## src/rtl/prio_grant_pkg.sv

```systemverilog
// Shared types and width helpers for the fixed-priority grant responder.
package prio_grant_pkg;

  // Responder FSM: IDLE waits for requests, BUSY holds a captured word.
  typedef enum logic {
    IDLE = 1'b0,
    BUSY = 1'b1
  } state_t;

  localparam int unsigned STARVE_DEFAULT = 3;

  // Width of a requester index; never narrower than one bit.
  function automatic int unsigned id_width(input int unsigned n);
    return (n < 2) ? 1 : $clog2(n);
  endfunction

  // Width of an age counter able to hold values 0..starve.
  function automatic int unsigned age_width(input int unsigned starve);
    return (starve < 1) ? 1 : $clog2(starve + 1);
  endfunction

  // Age counter type for the default starvation threshold.
  typedef logic [age_width(STARVE_DEFAULT)-1:0] age_t;

endpackage

```

## src/rtl/prio_grant_responder_pick.sv

```systemverilog
// Combinational lowest-index picker: reports whether any mask bit is set
// and the index of the lowest set bit (index 0 has highest priority).
module prio_pick
  import prio_grant_pkg::*;
#(
  parameter int N  = 4,
  parameter int IW = 2
) (
  input  logic [N-1:0]  i_mask,
  output logic          o_any,
  output logic [IW-1:0] o_idx
);

  // w_chain[i] is the winner among bits i..N-1; building it from the top
  // down gives the same result as a nested ?: chain starting at bit 0.
  logic [IW-1:0] w_chain [N+1];

  assign w_chain[N] = '0;

  for (genvar i = N - 1; i >= 0; i--) begin : g_chain
    assign w_chain[i] = i_mask[i] ? IW'(i) : w_chain[i+1];
  end

  assign o_any = |i_mask;
  assign o_idx = w_chain[0];

endmodule

```

## src/rtl/prio_grant_responder.sv

```systemverilog
// Fixed-priority responder: captures one requester's word, pulses its grant
// for one cycle and presents the word on a valid/ready output port.
// Handshake: a word transfers at a rising edge where out_valid and out_ready
// are both 1; out_valid, out_data and out_id stay stable until then, and
// out_ready has no effect while out_valid is 0.
module prio_grant_responder
  import prio_grant_pkg::*;
#(
  parameter int N      = 4,
  parameter int DW     = 8,
  parameter int STARVE = 3
) (
  input  logic                     clk,
  input  logic                     rst_n,
  input  logic [N-1:0]             req,
  input  logic [N*DW-1:0]          req_data,
  output logic [N-1:0]             gnt,
  output logic                     out_valid,
  output logic [DW-1:0]            out_data,
  output logic [id_width(N)-1:0]   out_id,
  input  logic                     out_ready,
  output state_t                   o_dbg_state
);

  localparam int IW = id_width(N);
  localparam int AW = age_width(STARVE);
  localparam logic [AW-1:0] AGE_MAX = AW'(STARVE);

  state_t          r_state;
  state_t          w_next_state;
  logic            w_capture;
  logic            w_accept;
  logic [N-1:0]    r_gnt;
  logic            r_valid;
  logic [DW-1:0]   r_data;
  logic [IW-1:0]   r_id;
  logic [AW-1:0]   r_age [N];
  logic [N-1:0]    w_starved;
  logic            w_any_s;
  logic            w_any_r;
  logic [IW-1:0]   w_idx_s;
  logic [IW-1:0]   w_idx_r;
  logic [IW-1:0]   w_win;
  logic [DW-1:0]   w_words [N];

  for (genvar i = 0; i < N; i++) begin : g_lanes
    assign w_starved[i] = req[i] & (r_age[i] == AGE_MAX);
    assign w_words[i]   = req_data[i*DW +: DW];
  end

  prio_pick #(.N(N), .IW(IW)) u_pick_starved (
    .i_mask (w_starved),
    .o_any  (w_any_s),
    .o_idx  (w_idx_s)
  );

  prio_pick #(.N(N), .IW(IW)) u_pick_req (
    .i_mask (req),
    .o_any  (w_any_r),
    .o_idx  (w_idx_r)
  );

  // Promoted (starved) requesters take precedence over plain priority.
  assign w_win = w_any_s ? w_idx_s : w_idx_r;

  // State register.
  always_ff @(posedge clk or negedge rst_n) begin
    if (!rst_n) r_state <= IDLE;
    else        r_state <= w_next_state;
  end

  // Next-state decode: capture in IDLE, release on accepted handshake in BUSY.
  always_comb begin
    w_next_state = r_state;
    w_capture    = 1'b0;
    w_accept     = 1'b0;
    case (r_state)
      IDLE: begin
        if (w_any_r) begin
          w_capture    = 1'b1;
          w_next_state = BUSY;
        end
      end
      BUSY: begin
        if (r_valid && out_ready) begin
          w_accept     = 1'b1;
          w_next_state = IDLE;
        end
      end
      default: w_next_state = IDLE;
    endcase
  end

  // Output registers: grant pulses only on the capture edge, word held until accepted.
  always_ff @(posedge clk or negedge rst_n) begin
    if (!rst_n) begin
      r_gnt   <= '0;
      r_valid <= 1'b0;
      r_data  <= '0;
      r_id    <= '0;
    end else begin
      r_gnt <= '0;
      if (w_capture) begin
        r_gnt   <= N'(1) << w_win;
        r_valid <= 1'b1;
        r_data  <= w_words[w_win];
        r_id    <= w_win;
      end else if (w_accept) begin
        r_valid <= 1'b0;
      end
    end
  end

  // Age counters advance only at capture edges; losers that keep requesting saturate.
  always_ff @(posedge clk or negedge rst_n) begin
    if (!rst_n) begin
      for (int i = 0; i < N; i++) r_age[i] <= '0;
    end else if (w_capture) begin
      for (int i = 0; i < N; i++) begin
        if (w_win == IW'(i))        r_age[i] <= '0;
        else if (req[i])            r_age[i] <= (r_age[i] == AGE_MAX) ? AGE_MAX : r_age[i] + 1'b1;
        else                        r_age[i] <= '0;
      end
    end
  end

  assign gnt         = r_gnt;
  assign out_valid   = r_valid;
  assign out_data    = r_data;
  assign out_id      = r_id;
  assign o_dbg_state = r_state;

endmodule

```

## config.mk

```make
export PLATFORM = asap7
export DESIGN_NAME = prio_grant_responder
export DESIGN_NICKNAME = d
export VERILOG_FILES = /design/src/rtl/prio_grant_pkg.sv /design/src/rtl/prio_grant_responder_pick.sv /design/src/rtl/prio_grant_responder.sv
export SDC_FILE = /design/constraint.sdc
export NUM_CORES = 1
export LEC_CHECK = 0
export BUFFER_PORTS_ARGS = -buffer_cell BUFx3_ASAP7_75t_R
export CORE_MARGIN = 1.5
export CORE_UTILIZATION = 45
export CORNER = TC
export CTS_BUF_LIST = BUFx16f_ASAP7_75t_R
export CTS_CLUSTER_DIAMETER = 30
export DETAILED_ROUTE_END_ITERATION = 16
export PLACE_DENSITY = 0.72
export SETUP_SLACK_MARGIN = 30.0
export SLEW_MARGIN = 40
export SYNTH_ARGS = -nofsm -noshare
export SYNTH_HDL_FRONTEND = slang
export SYNTH_SLANG_ARGS = --single-unit
```

## constraint.sdc

```tcl
# times in ps, capacitances in fF
create_clock -name clk -period 250 [get_ports clk]
set_clock_uncertainty 20 [all_clocks]
set_input_delay 0 -clock clk [delete_from_list [all_inputs] [get_ports clk]]
set_output_delay 0 -clock clk [all_outputs]
set_load 0.5 [all_outputs]
```

==> key figures, run 1 <==
Run status
  • Status: finished, violations left
  • Violated checks: setup timing

CTS
  • Clk Latency, worst-skew pair: roughly 37 ps
  • Clock-pin slew on the worst setup and hold paths: between 10 and 15 ps
  • CTS Sinks: 24
  • Root Buffer: BUFx16f
  • Max clock buf depth: 2
  • CTS tree: built
  • CTS Buf Count: 3
  • CTS H-tree lvls: 1

Synthesis
  • Largest family of logic cells by synthesized area: compound AO/OA/AOI/OAI gates
  • Post-synthesis xor/xnor area fraction: 0
  • Register area share after synthesis: 0.400
  • Synth area leader: DFFASRHQNx1
  • Mapped Cells: ~160
  • Netlist Area Pre-Place: 22.7 µm²
  • Netlist cell types: 32
  • Compound-Gate Fraction of Synth Area: 0.316
  • Simple-gate area share of the yosys netlist: 0.194
  • Syn. warnings: 1
  • Adder-Cell Fraction of Synth Area: 0
  • Post-synthesis register bit count: 24
  • Share of the synthesized area in the top cell type: 0.400
  • Syn Area/Cell: 0.143 µm²
  • Synth top area cells: DFFASRHQNx1 40%, AND2x2 11%, AO221x1 7.7%

Place
  • Post-DP Area: 31.3 µm²
  • DP HPWL: 423 µm
  • GP Congestion: 0.542
  • IO buf count: between 50 and 60

Final layout
  • Ratio of cells with drive above 1 in the final layout: 0.601
  • Final Util: 0.744
  • Commonest non-fill, non-tap cell in the layout: BUFx3
  • Nets: between 300 and 400
  • Number of diodes: 0
  • Most frequent cells in the layout: 78 x BUFx3, 28 x AND2x2, 28 x BUFx2
  • Fillers: about 270
  • Layout area overhead: 56.1%
  • Final instance area: 35.5 µm²

Power
  • Flop pwr share: 0.265
  • Switch share: 0.322
  • Combinational Power Share: 0.567
  • Pwr dens: 20600 nW/µm²
  • Leakage: 28.4 nW
  • Switching power: 0.236 mW
  • Int Pwr: 0.496 mW
  • Clock power frac: 0.168
  • Peak VDD IR: 5570 µV

Job
  • Max cap viols: 0

STA
  • Tightest Pin Transition: 106 ps
  • Max-slew violations: 0
  • Final Hold Viols: 0
  • RSZ-0062 raised after global routing: yes
  • Setup TNS Final: -367 ps
  • Tmin final: 278 ps
  • Fin crit share: 1.11
  • Setup-failing EPs final: 20
  • FMAX: 3.60 GHz
  • Setup ws final: -28.0 ps
  • Max_slew headroom: 0.668

Hold path
  • Worst hold endpoint: out_data[4]
  • Hold_sp: req_data[28]
  • Hold Path Stages: 4
  • Hold Path Class: in -> reg

Worst setup path
  • Crit Reg-Reg Endpoint: out_data[0]
  • Crit path buffers/inverters: 1
  • Worst Path Max Fanout: 5
  • Critical Path End Type: register
  • Critical path required time: 250 ps
  • R2R Path Start: r_age[4]
  • WS Path Type: reg -> reg
  • Internal reg-to-reg setup slack: -28 ps
  • Crit-path leading delay family: compound AO/OA/AOI/OAI gates
  • Critical path, cell by cell: OA33x2, OAI22x1, BUFx3, AND3x1, AO21x1, AO221x2
  • CP peak stage delay: 63 ps
  • WP data arrival: roughly 280 ps
  • Reg2Reg Depth: 6
  • Startpoint types: register
  • Slowest-stage cell, CP: DFFASRHQNx1

Detailed routing
  • Routed WL: roughly 560 µm
  • Via Count: 2037
  • Routed len/inst: 1.65 µm
  • Detail-routed via count per cell: 5.97
  • Antenna viol nets, final: 0
  • DRT iter0 DRCs: 69
  • First-pass DRT Iterations: 4
  • # DRC: 0

GRT
  • GRT Util Overall: 0.0673
  • Largest net degree at the start of global routing: 25
  • Vias in the first global route: 1976
  • First-pass GRT wire length: a little under 900 µm
  • Total grt overflow: 0

Floorplanning
  • Initial Utilization: 0.476
  • Num ports: 55
  • Die X: 10.1 µm
  • Core Area: 47.7 µm²
  • Row Count: 25
  • DIE HEIGHT: 10.1 µm
  • DIE AREA: 102 µm²
==> sequential cells by signal, summed over array words and instances, names as in the netlist <==
signal,count
gnt,4
o_dbg_state,1
out_data,8
out_id,2
out_valid,1
r_age,8
==> worst max path at each step <==
stage                        start           to  slack (ps)  cells after the start
after floorplan           r_age[4]  out_data[0]         -35                      6
after global placement    r_age[4]  out_data[0]         -30                      6
after detailed placement  r_age[4]  out_data[0]         -32                      6
after CTS                 r_age[4]  out_data[1]         -26                      6
after global routing      r_age[4]  out_data[2]         -33                      6
final                     r_age[4]  out_data[0]         -28                      6
==> cells by family (layout without fill, tap and decap cells) <==
group           Yosys count  count (layout)
buf+inv                  34             143
simple gates             48              48
flops                    24              24
compound gates           52              52
other cells               1              24
==> per-stage QoR <==
step | power (mW) | setup slack (ps) | hold WS, ps | cells
floorplan | 0.442 | -34.6 | -41.2 | 182
global placement | 0.570 | -30.4 | -10.3 | 301
detailed placement | 0.572 | -31.6 | -10.3 | 301
CTS | 0.723 | -25.6 | 0.267 | 338
global route | 0.758 | -33.2 | 1.82 | 341
finish | 0.733 | -28.0 | 0.940 | 341
==> power groups by stage <==
stage                     Sequential, mW  Combinational [mW]  Clock [mW]
after floorplan                    0.197               0.244           0
after global placement             0.194               0.376           0
after detailed placement           0.195               0.378           0
after CTS                          0.193               0.407       0.123
after global routing               0.196               0.435       0.127
final                              0.194               0.416       0.123
==> worst min-delay path, delay by kind of cell <==
kind,cells,cell delay [ps]
buffers and inverters,1,14
AO/OA/AOI/OAI,2,42
AND/OR/NAND/NOR,1,14
==> per-layer routing <==
| metal | GRT usage | vias up | wire length (µm) |
|---|---|---|---|
| M1 | - | 802 | - |
| M2 | 0.138 | 1065 | 192 |
| M3 | 0.133 | 125 | 261 |
| M4 | 0.0193 | 45 | 51 |
| M5 | 0.0375 | 0 | 56 |
| M6 | 0 | 0 | 0 |
| M7 | 0 | - | 0 |
==> cells in the mapped netlist (all sizes together) <==
library cell	instances
AND2	29
AND3	7
AND4	1
AO21	10
AO22	2
AO221	14
AO31	6
AO33	1
AOI211	1
AOI22	2
AOI221	1
BUF	7
DFFASRHQN	24
INV	27
NAND2	5
NOR2	2
OA21	7
OA211	2
OA33	2
OAI21	2
OAI22	2
OR2	1
OR3	1
OR4	2
TIEHI	1
==> final cells by class <==
class | count | area [µm²] | share of cell area
clock buffers | 3 | 0.962 | 0.0271
inverters | 27 | 1.27 | 0.0357
multi-input cells | 100 | 11.8 | 0.332
flip-flops and latches | 24 | 9.10 | 0.256
well taps | 50 | 1.46 | 0.0411
tie cells | 24 | 1.05 | 0.0296
repair buffers | 113 | 9.89 | 0.278
==> timing repair <==
item / in CTS / in global routing
hold buffers: 28 / 0
pin swaps: 4 / 4
setup endpoints to repair: 22 / 23
gates cloned: 0 / 1
hold endpoints to repair: 42 / 0
setup buffers: 6 / 2
resized for setup: 6 / 5
(Power assumes the default switching activity.)
==> run 2: changes to the inputs <==
--- a/config.mk
+++ b/config.mk
@@ -7,12 +7,12 @@
 export LEC_CHECK = 0
 export BUFFER_PORTS_ARGS = -buffer_cell BUFx3_ASAP7_75t_R
 export CORE_MARGIN = 1.5
-export CORE_UTILIZATION = 45
+export CORE_UTILIZATION = 30
 export CORNER = TC
 export CTS_BUF_LIST = BUFx16f_ASAP7_75t_R
 export CTS_CLUSTER_DIAMETER = 30
 export DETAILED_ROUTE_END_ITERATION = 16
-export PLACE_DENSITY = 0.72
+export PLACE_DENSITY = 0.52
 export SETUP_SLACK_MARGIN = 30.0
 export SLEW_MARGIN = 40
 export SYNTH_ARGS = -nofsm -noshare
==> run 2 against run 1 <==
The flow still finishes with violations (setup timing). Routed wire length rose by 5.3%. Sequential cell count did not move. Sequential power barely moved. Register-to-register slack got worse by 7 ps. Critical path type unchanged.
==> key figures, run 2 (synthesis gave the netlist of run 1 again) <==
Worst setup path
  • Slowest-stage cell, CP: DFFASRHQNx1
  • Crit path buffers/inverters: 1
  • Critical path, cell by cell: OA33x2, OAI22x1, BUFx3, AO21x1, AND4x1, AO21x1
  • WP data arrival: 285 ps
  • WS Path Type: reg -> reg
  • Worst Path Max Fanout: 6
  • Critical path required time: ~250 ps
  • Startpoint types: register
  • Most used cell, CP: AO21x1
  • Critical Path End Type: register
  • Crit-path leading delay family: compound AO/OA/AOI/OAI gates
  • CP peak stage delay: 65 ps

CTS
  • Root Buffer: BUFx16f
  • Clk Latency, worst-skew pair: approximately 38 ps
  • CTS tree: built
  • CTS Sinks: 24
  • Clock-pin slew on the worst setup and hold paths: around 12 ps
  • CTS H-tree lvls: 1
  • CTS Buf Count: 3
  • Max clock buf depth: 2

Floorplanning
  • DIE AREA: ~140 µm²
  • Row Count: 31
  • Die X: roughly 12 µm
  • Initial Utilization: 0.313
  • DIE HEIGHT: 11.7 µm
  • Core Area: a little over 70 µm²
  • Num ports: 55

Place
  • GP Congestion: ~0.52
  • IO buf count: 54
  • Placed cell count: between 300 and 400
  • DP HPWL: 448 µm
  • DP Worst Slack: -46.1 ps

GRT
  • Largest net degree at the start of global routing: 25
  • First-pass GRT wire length: 944 µm
  • Total grt overflow: 0
  • GRT Util Overall: 0.0529
  • Vias in the first global route: 2056

Final layout
  • Commonest non-fill, non-tap cell in the layout: BUFx3
  • Final std cells w/o fill: 359
  • Ratio of cells with drive above 1 in the final layout: 0.603
  • Number of diodes: 0
  • Layout area overhead: 59.1%
  • Fillers: 423
  • Nets: 337
  • Most frequent cells in the layout: 83 x BUFx3, 31 x BUFx2, 26 x AND2x2

Detailed routing
  • # DRC: 0
  • Antenna viol nets, final: 0
  • Routed WL: 591 µm
  • Routed len/inst: 1.65 µm
  • First-pass DRT Iterations: 5
  • DRT iter0 DRCs: 37
  • Via Count: 2022
  • Detail-routed via count per cell: 5.63

STA
  • Tmin final: 285 ps
  • Tightest Pin Transition: between 100 and 150 ps
  • RSZ-0062 raised after global routing: yes
  • Fin crit share: 1.14
  • Max-slew violations: 0
  • Max_slew headroom: 0.656
  • FMAX: about 3.5 GHz
  • Final Hold Viols: 0
  • Setup-failing EPs final: 20
  • Setup ws final: -35.2 ps

Hold path
  • Hold Path Class: in -> reg

Power
  • Switching power: 0.239 mW
  • Flop pwr share: 0.264
  • Leakage: ~29 nW
  • Switch share: 0.326
  • Peak VDD IR: 5330 µV
  • Clock power frac: 0.176
  • Int Pwr: approximately 0.49 mW
  • Pwr dens: 20200 nW/µm²
  • Combinational Power Share: 0.560

Run status
  • Status: finished, violations left
  • Violated checks: setup timing

Job
  • Max cap viols: 0
-- run 2: tightest hold or removal path, delay by kind of cell --
family                 cells  cell delay, ps
AO/OA/AOI/OAI              2              43
buffers and inverters      1              14
AND/OR/NAND/NOR            1              13
-- run 2: worst paths after layout --
path,start,end,slack (ps),cells after the start
hold / removal,req_data[24],out_data[0],0.8,4
setup / recovery,r_age[4],r_age[2],-35,6
min in group asynchronous,rst_n,out_data[5],1,4
setup reg to reg,r_age[4],r_age[2],-35,6
hold reg to reg,out_id[1],out_id[1],50,2
max in group asynchronous,rst_n,out_data[2],179,4
-- run 2: power by group through the flow --
stage | sequential, mW | combinational, mW | clock [mW]
6_report | 0.193 | 0.411 | 0.129
5_1_grt | 0.196 | 0.433 | 0.135
4_1_cts | 0.194 | 0.408 | 0.131
3_5_place_dp | 0.196 | 0.376 | 0
3_3_place_gp | 0.196 | 0.376 | 0
2_1_floorplan | 0.197 | 0.244 | 0
-- run 2: repair_timing --
item                                    in CTS  in global routing
endpoints found under the setup margin      22                 23
hold endpoints to repair                    41                  0
setup buffers                                6                  2
hold buffers                                31                  0
resized for setup                            5                  1
pin swaps                                   13                  7
-- run 2: stage by stage --
step | util | hold WS (ps) | TNS (ps) | total power [mW] | instance area [µm²]
finish | 0.497 | 0.769 | -440 | 0.733 | 36.2
global route | 0.497 | 0.987 | -630 | 0.764 | 36.2
CTS | 0.494 | 0.302 | -484 | 0.733 | 36.0
detailed placement | 0.438 | -8.98 | -590 | 0.572 | 31.8
global placement | 0.438 | -8.87 | -552 | 0.572 | 31.8
floorplan | - | -41.2 | -371 | 0.442 | 23.8
-- run 2: area by class of cell --
class / instances / area, µm² / area share
timing repair buffer: 118 / 10.1 / 0.279
inverter: 27 / 1.25 / 0.0346
clock buffer: 3 / 0.962 / 0.0266
tap: 62 / 1.81 / 0.0500
multi-input combinational: 100 / 11.8 / 0.327
sequential: 24 / 9.10 / 0.251
clock inverter: 1 / 0.0729 / 0.00201
tie: 24 / 1.05 / 0.0290
-- run 2: layer usage --
metal	part of all wire	wire, µm	GRT usage	vias up
M1	-	-	-	813
M2	0.41	244	0.116	1083
M3	0.46	270	0.103	88
M4	0.061	36	0.0178	38
M5	0.069	41	0.0202	0
M6	0	0	0	0
M7	0	0	0	-
==> run 3: changes to the inputs <==
--- a/config.mk
+++ b/config.mk
@@ -7,12 +7,11 @@
 export LEC_CHECK = 0
 export BUFFER_PORTS_ARGS = -buffer_cell BUFx3_ASAP7_75t_R
 export CORE_MARGIN = 1.5
-export CORE_UTILIZATION = 30
+export CORE_UTILIZATION = 35
 export CORNER = TC
 export CTS_BUF_LIST = BUFx16f_ASAP7_75t_R
-export CTS_CLUSTER_DIAMETER = 30
 export DETAILED_ROUTE_END_ITERATION = 16
-export PLACE_DENSITY = 0.52
+export PLACE_DENSITY = 0.58
 export SETUP_SLACK_MARGIN = 30.0
 export SLEW_MARGIN = 40
 export SYNTH_ARGS = -nofsm -noshare
==> run 3 against run 2 <==
The run still ends with setup timing unresolved. Clock power down 5%. Critical path depth unchanged. Worst hold slack better by 1.3 ps. First-iteration DRC count up 19%. Critical path type unchanged. Count of clock-buffer cells in the layout unchanged. Die area down 11%.
==> key figures, run 3 (synthesis gave the netlist of run 1 again) <==
STA
  • RSZ-0062 raised after global routing: yes
  • Max_slew headroom: 0.659
  • Max-slew violations: 0
  • Fin crit share: 1.12
  • Setup TNS Final: -342 ps
  • FMAX: 3.56 GHz
  • Setup-failing EPs final: 18
  • Hold slack: a little over 2 ps
  • Tmin final: 281 ps
  • Final Hold Viols: 0
  • Tightest Pin Transition: 109 ps
  • Setup ws final: -30.7 ps

Run status
  • Status: finished, violations left
  • Violated checks: setup timing

Worst setup path
  • Worst Path Max Fanout: 6
  • WS Path Type: reg -> reg
  • WP data arrival: 280 ps
  • Slowest-stage cell, CP: DFFASRHQNx1
  • Startpoint types: register
  • Crit-path leading delay family: compound AO/OA/AOI/OAI gates
  • Critical path required time: roughly 250 ps
  • CP peak stage delay: between 60 and 70 ps
  • Critical path, cell by cell: OA33x2, OAI22x1, BUFx3, AND3x1, AO21x1, AO221x2
  • Crit path buffers/inverters: 1
  • Critical Path End Type: register

GRT
  • Vias in the first global route: ~2000
  • Total grt overflow: 0
  • Largest net degree at the start of global routing: 25
  • GRT Util Overall: 0.0572
  • First-pass GRT wire length: slightly above 900 µm

Floorplanning
  • Num ports: 55
  • Row Count: 29
  • Core Area: 63.0 µm²
  • DIE AREA: 122 µm²
  • Initial Utilization: 0.361
  • DIE HEIGHT: 11.1 µm
  • Die X: 11.1 µm

Final layout
  • Commonest non-fill, non-tap cell in the layout: BUFx3
  • Area of the multi-input gates: 11.7 µm²
  • Fillers: around 360
  • Ratio of cells with drive above 1 in the final layout: 0.589
  • Sequential cell area: between 9 and 10 µm²
  • Final Util: 0.558
  • Nets: 328
  • Most frequent cells in the layout: 73 x BUFx3, 31 x BUFx2, 28 x AND2x2
  • Layout area overhead: 54.6%
  • Number of diodes: 0

Detailed routing
  • Routed WL: between 500 and 600 µm
  • Detail-routed via count per cell: 5.86
  • Routed len/inst: approximately 1.6 µm
  • # DRC: 0
  • Via Count: a little over 2000
  • Antenna viol nets, final: 0
  • DRT iter0 DRCs: 44
  • First-pass DRT Iterations: 4

CTS
  • CTS tree: built
  • Max clock buf depth: 2
  • Root Buffer: BUFx16f
  • CTS Sinks: 24
  • CTS Buf Count: 3
  • CTS H-tree lvls: 1
  • Clk Latency, worst-skew pair: 37 ps
  • Clock-pin slew on the worst setup and hold paths: 11 ps

Power
  • Leakage: 27.4 nW
  • Peak VDD IR: 7060 µV
  • Pwr dens: 20400 nW/µm²

Place
  • IO buf count: 54
  • DP HPWL: 440 µm
  • GP Congestion: between 0.4 and 0.5

Job
  • Max cap viols: 0

Hold path
  • Hold Path Class: in -> reg
-- run 3: changes by cell type in the layout (fill, tap and decap cells not counted), sizes merged --
cell / delta
BUF: -9
INV: -1
-- run 3: layout make-up --
| class | instances | share of cell area |
|---|---|---|
| Clock buffer | 3 | 0.0274 |
| Sequential cell | 24 | 0.259 |
| Tap cell | 58 | 0.0481 |
| Tie cell | 24 | 0.0299 |
| Timing Repair Buffer | 109 | 0.267 |
| Multi-Input combinational cell | 100 | 0.333 |
| Inverter | 27 | 0.0357 |
-- run 3: final timing paths --
kind	end	cells after the start	from	slack (ps)
max	out_data[0]	6	r_age[4]	-31
min	out_data[4]	4	req_data[28]	2
max reg2reg	out_data[0]	6	r_age[4]	-31
min reg2reg	out_id[0]	2	out_id[0]	50
max in group asynchronous	gnt[1]	4	rst_n	180
min in group asynchronous	out_data[2]	4	rst_n	5
-- run 3: what timing repair did --
action                                  4_1_cts  5_1_grt
cloned                                        0        0
pin swaps                                     2        4
hold endpoints to repair                     42        0
gates resized for setup                       7        2
endpoints found under the setup margin       22       22
hold buffers                                 31        0
setup buffers                                 3        1
-- run 3: through the flow --
stage	instances	setup slack (ps)	cell area (µm²)	total power [mW]
2_1_floorplan	182	-34.6	23.8	0.442
3_3_place_gp	307	-29.9	31.2	0.569
3_5_place_dp	307	-30.5	31.2	0.570
4_1_cts	344	-29.6	35.0	0.719
5_1_grt	345	-36.9	35.2	0.746
6_report	345	-30.7	35.2	0.717
-- run 3: report_power, final --
group          internal (mW)  switching, mW  total (mW)
Sequential             0.170         0.0226       0.193
Combinational          0.233          0.169       0.402
Clock                 0.0833         0.0396       0.123
-- run 3: worst register-to-register path, stage by stage (launching register included) --
cell,delay (ps)
DFFASRHQNx1,64
OA33x2,47
OAI22x1,33
BUFx3,30
AND3x1,24
AO21x1,17
AO221x2,28
-- run 3: layer usage --
layer  track usage  wire [µm]  up-vias
M1               -          -      794
M2           0.120        210     1071
M3           0.113        257      119
M4          0.0134         40       39
M5          0.0324         52        0
M6               0          0        0
M7               0          0        -
